### src/rtl/comparador_sequencial.sv
// rtl/comparador_sequencial.sv - bit-serial MSB-first unsigned magnitude comparator
module comparador_sequencial #(
    parameter int WIDTH = 4
) (
    input  logic             clk,
    input  logic             rst_n,
    input  logic             start,
    input  logic [WIDTH-1:0] a,
    input  logic [WIDTH-1:0] b,
    output logic             busy,
    output logic             done,
    output logic             gt,
    output logic             lt,
    output logic             eq
);

    localparam int IW = (WIDTH > 1) ? $clog2(WIDTH) : 1;

    typedef enum logic [1:0] {
        IDLE    = 2'd0,
        COMPARE = 2'd1,
        DONE    = 2'd2
    } state_t;

    state_t          state;
    logic [WIDTH-1:0] a_q;
    logic [WIDTH-1:0] b_q;
    logic [IW-1:0]    idx;

    // Control FSM: capture operands, walk bit pairs from the MSB, stop at the first difference or bit 0
    always_ff @(posedge clk or negedge rst_n) begin
        if (!rst_n) begin
            state <= IDLE;
            a_q   <= '0;
            b_q   <= '0;
            idx   <= '0;
            busy  <= 1'b0;
            done  <= 1'b0;
            gt    <= 1'b0;
            lt    <= 1'b0;
            eq    <= 1'b0;
        end else begin
            case (state)
                IDLE: begin
                    done <= 1'b0;
                    if (start) begin
                        a_q   <= a;
                        b_q   <= b;
                        idx   <= IW'(WIDTH - 1);
                        gt    <= 1'b0;
                        lt    <= 1'b0;
                        eq    <= 1'b0;
                        busy  <= 1'b1;
                        state <= COMPARE;
                    end
                end
                COMPARE: begin
                    if (a_q[idx] && !b_q[idx]) begin
                        gt    <= 1'b1;
                        done  <= 1'b1;
                        state <= DONE;
                    end else if (!a_q[idx] && b_q[idx]) begin
                        lt    <= 1'b1;
                        done  <= 1'b1;
                        state <= DONE;
                    end else if (idx == '0) begin
                        // Every bit pair matched: operands are equal
                        eq    <= 1'b1;
                        done  <= 1'b1;
                        state <= DONE;
                    end else begin
                        idx <= idx - IW'(1);
                    end
                end
                DONE: begin
                    // Result flags stay put until the next accepted start
                    done  <= 1'b0;
                    busy  <= 1'b0;
                    state <= IDLE;
                end
                default: begin
                    done  <= 1'b0;
                    busy  <= 1'b0;
                    state <= IDLE;
                end
            endcase
        end
    end

endmodule

### config.mk
export PLATFORM = asap7
export DESIGN_NAME = comparador_sequencial
export DESIGN_NICKNAME = d
export VERILOG_FILES = /design/src/rtl/comparador_sequencial.sv
export SDC_FILE = /design/constraint.sdc
export NUM_CORES = 1
export LEC_CHECK = 0
export ABC_AREA = 1
export BUFFER_PORTS_ARGS = -buffer_cell BUFx2_ASAP7_75t_R
export CAP_MARGIN = 20
export CORE_MARGIN = 0.75
export CORE_UTILIZATION = 56
export CORNER = TC
export CTS_CLUSTER_SIZE = 20
export DETAILED_ROUTE_END_ITERATION = 16
export PLACE_DENSITY = 0.92
export SETUP_SLACK_MARGIN = 2.0
export SLEW_MARGIN = 15
export SYNTH_ARGS = -nofsm -noshare
export SYNTH_HDL_FRONTEND = slang
export SYNTH_SLANG_ARGS = --single-unit
### constraint.sdc
# times in ps, capacitances in fF
create_clock -name clk -period 260 [get_ports clk]
set_input_delay 52 -clock clk [delete_from_list [all_inputs] [get_ports clk]]
set_output_delay 52 -clock clk [all_outputs]
set_load 1 [all_outputs]
Yosys cells after proc, flatten, opt, wreduce, memory -nomap -nowiden
Index checks and enable logic that the tools add are counted.

word-level totals
  register bits after elaboration = 17
  latch bits = 0
  memory bits (writable) = 0
  bits in read-only memories = 0
  input bits = 11
  output and inout port bits = 5
  memories = 0

cells by class
  add/sub/neg operators = 1
  $mul = 0
  div/mod/pow operators = 0
  magnitude comparators = 1
  equal/unequal tests = 9
  shift-type cells = 0
  mux-type cells = 29
  bitwise gates (word level) = 1
  reduce and logical (&&, ||, !) cells = 14

operators with widths
  cell                                                                   number
  2-bit 2-to-1 mux                                                       8
  2-bit inequality test, second input constant                           7
  1-bit 2-to-1 mux                                                       13
  5-bit AND reduction                                                    2
  1-bit one-hot mux with 2 select lines                                  4
  2-bit one-hot mux with 2 select lines                                  2
  2-bit AND reduction                                                    3
  1-bit binary-select mux with 2-bit select                              2
  2-bit logical NOT                                                      2
  4-bit inequality test, second input constant                           1
  4-bit AND reduction                                                    1
  2-bit by 3-bit < comparator with 1-bit output, second input constant   1
  3-bit AND reduction                                                    1
  2-bit by 1-bit equality test with 1-bit output, second input constant  1
  1-bit logical AND                                                      2
  1-bit logical NOT                                                      2
  2-bit nonzero test                                                     1
  2-bit by 1-bit subtractor with 2-bit output, second input constant     1
  1-bit NOT                                                              1

Depth between registers and ports, before layout
Gate-level depths: netlist of run 1.

  word-level depth = 7
  depth in mapped cells = 8
  mapped depth without buffers = 8

Worst setup path after synthesis of run 1
Ideal clock, no wire load.

  kind = flip-flop to flip-flop
  from = register idx[0]
  to = register done
  library setup time = 26.9 ps
  arrival = 208.1 ps
  data required time = 233.1 ps
  path slack = 25.0 ps
  stages on the path, launching flop included = 9
  path through = DFFASRHQNx1 BUFx6f NAND2x1 AOI21x1 NOR2x1 NAND2x1 NAND2x1 NAND2x1 OAI21x1

on the way
  cells in the longest elaborated chain, start to end = 7
  elaborated cells between the ends (all ways) = 13
  classes of those cells = 1 x eq/ne; 7 x mux; 5 x reduce/logical

RTL lines
  item                                       line    source
  start: declaration                         28      logic [IW-1:0] idx;
  start signal: assignment                   49      idx <= IW'(WIDTH - 1);
  start signal: assignment                   72      idx <= idx - IW'(1);
  1-bit binary-select mux with 2-bit select  58, 62
  1-bit 2-to-1 mux (not written as such)     58, 62
  1-bit logical NOT                          62      end else if (!a_q[idx] && b_q[idx]) begin
  1-bit logical AND                          62
  1-bit 2-to-1 mux                           62
  1-bit 2-to-1 mux                           58      if (a_q[idx] && !b_q[idx]) begin
  1-bit 2-to-1 mux                           43      case (state)
  end signal: assignment                     45      done <= 1'b0;
  end signal: assignment                     60      done <= 1'b1;
  end signal: assignment                     64      done <= 1'b1;
  end: declaration                           11      output logic done,

Parallel ways exist; a longest one is shown, timed or not. The select of a mux whose other input is x is not followed.
A chain may end at the register's enable or synchronous reset.

Worst setup path in the final report of run 1
Ends and elaborated chain as after synthesis.

==> results.sh, run 1 <==
export IMPL_status="completed"
export IMPL_timing_final_crit_period_ps=247
export IMPL_clock_skew_final_ps=3.90
export IMPL_dp_worst_setup_slack_ps=7.31
export IMPL_synth_area_sq_um=14.6
export IMPL_leakagePower_nw=10.4
export IMPL_cts_tree="done"
export IMPL_crit_buf_inv=1
export IMPL_worst_slack_ps=12.6
export IMPL_netSwitchingFraction_pct=47.7
export IMPL_grt_pass1_vias=981
export IMPL_globalRouteOverflowTotal=0
export IMPL_wirelength_um=225
export IMPL_grt_pass1_wl_um=384
export IMPL_fin_nets=156
export IMPL_finalWeightedCongestion=0.512
export IMPL_drt_iter0_markers=20
export IMPL_io_pins=16
export IMPL_end_kind="flip-flop"
export IMPL_diodes=0
export IMPL_fin_hold_ws_ps=8.65
export IMPL_arrival_ps=274
export IMPL_post_drt_wl_per_cell_um=1.25
export IMPL_critPathLaunch="idx[0]"
export IMPL_initial_core_util_pct=59.0
export IMPL_crit_type="reg -> reg"
export IMPL_min_period_over_period_pct=95.2
export IMPL_grt_max_degree=19
export IMPL_cts_buffer_depth=2
export IMPL_via_per_inst=5.49
export IMPL_ir_drop_mv=9.90
export IMPL_layout_drive_gt1_share_pct=22.9
export IMPL_ctsHoldBuffers=0
export IMPL_path_max_fanout=10
export IMPL_required_ps=287
export IMPL_clock_power_share_pct=7.5
export IMPL_intPower_uw=269
export IMPL_final_cell_area_sq_um=17.8
export IMPL_r2r_start="idx[0]"
export IMPL_cts_inserted_buffers=3
export IMPL_synth_seq_cells=17
export IMPL_combPwrFrac_pct=60.9
export IMPL_clock_sinks=17
export IMPL_fmax_mhz=4040
export IMPL_cts_max_level=1
export IMPL_setup_viol=0
export IMPL_tns_ps=0
export IMPL_ys_types=19
export IMPL_yosysSeqAreaShare_pct=44.2
export IMPL_dieArea_sq_um=43.5
export IMPL_core_area_sq_um=24.7
export IMPL_slew_limit_headroom_pct=77.6
export IMPL_cts_root_buf="BUFx2"
export IMPL_p_sw_uw=246
export IMPL_worst_pin_slew_ps=71.7
export IMPL_path_delay_family="simple AND/OR/NAND/NOR gates"
export IMPL_clk_pin_slew_ps=29
export IMPL_maxSlewViolCount=0
export IMPL_slowest_stage="DFFASRHQNx1"
export IMPL_first_pass_iters=2
export IMPL_nFillCells=111
export IMPL_path_cells="BUFx6f, NAND2x1, AOI21x1, NOR2x1, NAND2x1, NAND2x1, NAND2x1, OAI21x1"
export IMPL_yosysWarningCount=1
export IMPL_die_w_um=6.60
export IMPL_maxCapViolCount=0
export IMPL_ys_async_sr_fraction_pct=100
export IMPL_postRouteAntennaNets=0
export IMPL_vias=989
export IMPL_hold_viol=0
export IMPL_row_count=18
export IMPL_cpPeakStageDelay_ps=72
export IMPL_finalPower_uw=516
export IMPL_track_usage_pct=7.05
export IMPL_syn_to_final_growth_pct=22.3
export IMPL_io_buffers=15
export IMPL_worstSetupStartpointType="flip-flop"
export IMPL_power_frac_seq_pct=31.6
export IMPL_syn_inst=108
export IMPL_power_density_mw_per_mm2=28900
export IMPL_clock_latency_ps=45
export IMPL_rsz0062_at_grt="no"
export IMPL_hp_class="in -> async"
export IMPL_drc=0
export IMPL_ys_flop_type="DFFASRHQNx1"
export IMPL_die_y_um=6.60
export IMPL_crit_path_frequent_cell="NAND2x1"
export IMPL_synth_area_per_cell_sq_um=0.135
export IMPL_dp_final_hpwl_um=181
export IMPL_dpl_cell_area_sq_um=17.4
[layout make-up]
cell class	count	area, sq um	share of cell area, %
clock buffer	4	0.292	1.64
inverter	17	0.802	4.50
multi-input combinational	70	6.98	39.2
sequential	17	6.44	36.2
tap	36	1.05	5.89
tie	17	0.744	4.17
timing repair buffer	19	1.50	8.43
[per-stage QoR]
stage | cells | utilization, %
6_report | 180 | 72.2
3_5_place_dp | 175 | 70.4
2_1_floorplan | 124 | -
5_1_grt | 180 | 72.2
4_1_cts | 179 | 71.6
3_3_place_gp | 175 | 70.4
[Yosys cell counts, types with 2 or more instances]
| master | number | area (sq um) |
|---|---|---|
| INVx1 | 14 | 0.612 |
| NOR2x2 | 3 | 0.437 |
| NAND2x1 | 19 | 1.66 |
| AND2x4 | 2 | 0.292 |
| NOR2x1 | 13 | 1.14 |
| AO32x1 | 2 | 0.233 |
| OAI21x1 | 6 | 0.700 |
| AOI21x1 | 9 | 1.05 |
| BUFx2 | 2 | 0.146 |
| INVx2 | 2 | 0.117 |
| AO21x1 | 12 | 1.05 |
| DFFASRHQNx1 | 17 | 6.44 |
[repair_timing]
action                                  in CTS  in global routing
resized for setup                            0                  2
endpoints found under the setup margin       0                  4
setup buffers                                0                  1
[flip-flops by register name (all words and copies together), names as in the netlist]
signal  flops
a_q         4
b_q         4
busy        1
done        1
eq          1
gt          1
idx         2
lt          1
state       2
[logic make-up after synthesis]
family,count (synthesis),share of synthesized area [%]
AND/OR/NAND/NOR,40,26.4
AO/OA/AOI/OAI,30,21.5
buffers and inverters,20,7.51
flip-flops,17,44.2
other,1,0.300
[per-layer routing]
layer | vias to the layer above | share of wire [%] | GRT usage (%) | wire length, um
M7 | - | 0 | 0 | 0
M6 | 0 | 0 | 0 | 0
M2 | 524 | 35 | 14.7 | 79
M1 | 393 | - | - | -
M5 | 0 | 4.4 | 3.31 | 10
M3 | 56 | 53 | 14.5 | 119
M4 | 16 | 6.7 | 1.90 | 15
[worst register-to-register path, stage delays in order (launching register included)]
cell         delay, ps
DFFASRHQNx1         72
BUFx6f              31
NAND2x1             18
AOI21x1             14
NOR2x1              24
NAND2x1             21
NAND2x1             24
NAND2x1             17
OAI21x1             10
[cell usage in the layout (no fill, tap or decap)]
master	netlist	layout
INVx2	2	2
AO21x1	12	12
NOR2x2	3	3
NAND2x1	19	19
BUFx3	0	3
BUFx6f	1	1
OAI21x1	6	6
OR3x1	1	1
DFFASRHQNx1	17	17
OA21x2	1	1
AND2x4	2	2
AO32x1	2	2
BUFx2	2	19
TIEHIx1	1	17
INVx1	14	14
NAND2x2	1	1
AND3x1	1	1
INVx3	1	1
AOI21x1	9	9
NOR2x1	13	13
[power by group through the flow]
stage	Combinational (mW)	Sequential, mW	Clock [mW]
3_3_place_gp	0.299	0.165	0
6_report	0.314	0.163	0.0388
4_1_cts	0.305	0.164	0.0391
3_5_place_dp	0.304	0.167	0
2_1_floorplan	0.269	0.163	0
5_1_grt	0.331	0.166	0.0413
[worst paths after layout]
path / slack (ps) / to / cells after the start
max in group asynchronous: 229 / a_q[3] / 1
max: 13 / done / 8
min reg2reg: 56 / done / 1
min in group clk: 23 / b_q[3] / 2
min: 9 / eq / 1
max reg2reg: 13 / done / 8
(Power assumes the default switching activity.)
==> run 2: changes to the inputs <==
--- a/config.mk
+++ b/config.mk
@@ -13,6 +13,7 @@
 export CORNER = TC
 export CTS_CLUSTER_SIZE = 20
 export DETAILED_ROUTE_END_ITERATION = 16
+export HOLD_SLACK_MARGIN = 3.0
 export PLACE_DENSITY = 0.92
 export SETUP_SLACK_MARGIN = 2.0
 export SLEW_MARGIN = 15
==> constraint.sdc (replaced) <==
# times in ps, capacitances in fF
create_clock -name clk -period 275 [get_ports clk]
set_input_delay 55 -clock clk [delete_from_list [all_inputs] [get_ports clk]]
set_output_delay 55 -clock clk [all_outputs]
set_load 1 [all_outputs]
==> run 2 against run 1 <==
Against the previous run:
- register-to-register slack gained 2 ps
- hold slack gained 3.6 ps
- utilization shrank 0.95 points
- worst setup slack better by 2.3 ps
- clock power shrank 5%
- die area unchanged
- sequential power shrank 4%
- wire length is 4.4% higher
- largest power group unchanged
==> results.sh, run 2 (synthesis results as in run 1) <==
export IMPL_clock_skew_final_ps=3.24
export IMPL_cts_inserted_buffers=3
export IMPL_largestRegisters="a_q x4, b_q x4"
export IMPL_grt_max_degree=19
export IMPL_grt_pass1_vias=940
export IMPL_finalWeightedCongestion=0.513
export IMPL_initial_core_util_pct=59.0
export IMPL_cts_resized=0
export IMPL_layout_common_cells="NAND2x1 (19), BUFx2 (19), DFFASRHQNx1 (17), TIEHIx1 (17), INVx1 (14)"
export IMPL_hp_class="in -> async"
export IMPL_path_cells="INVx2, NOR2x2, OA21x2, INVx1, AOI21x1, AOI21x1, NAND2x1, NAND2x1"
export IMPL_via_per_inst=5.72
export IMPL_leakagePower_nw=10.0
export IMPL_globalRouteOverflowTotal=0
export IMPL_final_cells=178
export IMPL_r2r_start="state[1]"
export IMPL_multi_input_area_sq_um=6.98
export IMPL_setup_viol=0
export IMPL_first_pass_iters=2
export IMPL_layout_drive_gt1_share_pct=21.8
export IMPL_power_density_mw_per_mm2=27300
export IMPL_row_count=18
export IMPL_slew_limit_headroom_pct=77.5
export IMPL_slowest_stage="DFFASRHQNx1"
export IMPL_drt_iter0_markers=26
export IMPL_dp_final_hpwl_um=191
export IMPL_status="completed"
export IMPL_wirelength_um=235
export IMPL_postRouteAntennaNets=0
export IMPL_vias=1019
export IMPL_grt_use_m2_pct=14.7
export IMPL_final_seq_area_sq_um=6.44
export IMPL_diodes=0
export IMPL_cts_buffer_depth=2
export IMPL_crit_type="reg -> reg"
export IMPL_drc=0
export IMPL_grt_busiest_layer="M3"
export IMPL_arrival_ps=287
export IMPL_fin_nets=154
export IMPL_path_max_fanout=6
export IMPL_clock_latency_ps=44
export IMPL_maxSlewViolCount=0
export IMPL_cts_setup_buffers=0
export IMPL_clk_pin_slew_ps=28
export IMPL_ff2ff_path_depth=8
export IMPL_clock_sinks=17
export IMPL_worstReg2RegEnd="idx[0]"
export IMPL_place_inst=174
export IMPL_hold_viol=0
export IMPL_required_ps=302
export IMPL_io_pins=16
export IMPL_post_drt_wl_per_cell_um=1.32
export IMPL_tns_ps=0
export IMPL_grt_use_m4_pct=2.00
export IMPL_finalPower_uw=480
export IMPL_grt_pass1_wl_um=387
export IMPL_die_y_um=6.60
export IMPL_grt_use_m3_pct=16.0
export IMPL_min_period_over_period_pct=94.6
export IMPL_nFillCells=121
export IMPL_timing_final_crit_period_ps=260
export IMPL_rsz0062_at_grt="no"
export IMPL_end_kind="flip-flop"
export IMPL_ff2ff_setup_slack_ps=15
export IMPL_maxCapViolCount=0
export IMPL_fin_hold_ws_ps=12.3
export IMPL_cpPeakStageDelay_ps=76
export IMPL_worst_pin_slew_ps=72.1
export IMPL_cts_max_level=1
export IMPL_io_buffers=15
export IMPL_track_usage_pct=7.28
export IMPL_fmax_mhz=3840
export IMPL_cts_tree="done"
export IMPL_ctsHoldBuffers=0
export IMPL_ir_drop_mv=9.20
export IMPL_dieArea_sq_um=43.5
export IMPL_core_area_sq_um=24.7
export IMPL_worstSetupStartpointType="flip-flop"
export IMPL_cts_root_buf="BUFx2"
export IMPL_die_w_um=6.60
export IMPL_syn_to_final_growth_pct=20.7
## run 2: changes by cell type in the layout (fill, tap and decap cells not counted), sizes merged
cell | previous run | this run
BUF | 23 | 21
## run 2: power breakdown
group | internal, mW | switching (mW)
logic | 0.110 | 0.177
clock network | 0.0148 | 0.0221
registers | 0.122 | 0.0338
## run 2: how the worst max path moves through the flow
stage | to | slack, ps | startpoint
2_1_floorplan | done | 40 | idx[0]
3_3_place_gp | done | 29 | state[1]
3_5_place_dp | done | 21 | idx[0]
4_1_cts | idx[0] | 20 | state[1]
5_1_grt | idx[0] | 10 | state[1]
6_report | idx[0] | 15 | state[1]
## run 2: per-layer routing
layer | routed length (um) | share of wire, %
M2 | 82 | 35
M3 | 129 | 55
M4 | 16 | 6.8
M5 | 7 | 3.0
M6 | 0 | 0
M7 | 0 | 0
## run 2: through the flow
step	util, %	instance area [sq um]	worst slack (ps)
after detailed placement	70.1	17.3	20.6
after global routing	71.3	17.6	9.90
after floorplan	-	15.3	40.0
after global placement	70.1	17.3	28.6
final	71.3	17.6	14.8
after CTS	71.3	17.6	19.9
## run 2: worst max-delay path, delay by kind of cell (launching register included)
family | cells | cell delay, ps
AND/OR/NAND/NOR | 3 | 52
flip-flops | 1 | 76
AO/OA/AOI/OAI | 3 | 71
buffers and inverters | 2 | 43
## run 2: layout make-up
class | instances | area share (%)
Clock buffer | 4 | 1.66
Tie cell | 17 | 4.23
Multi-Input combinational cell | 70 | 39.7
Timing Repair Buffer | 17 | 7.21
Tap cell | 36 | 5.97
Sequential cell | 17 | 36.7
Inverter | 17 | 4.56
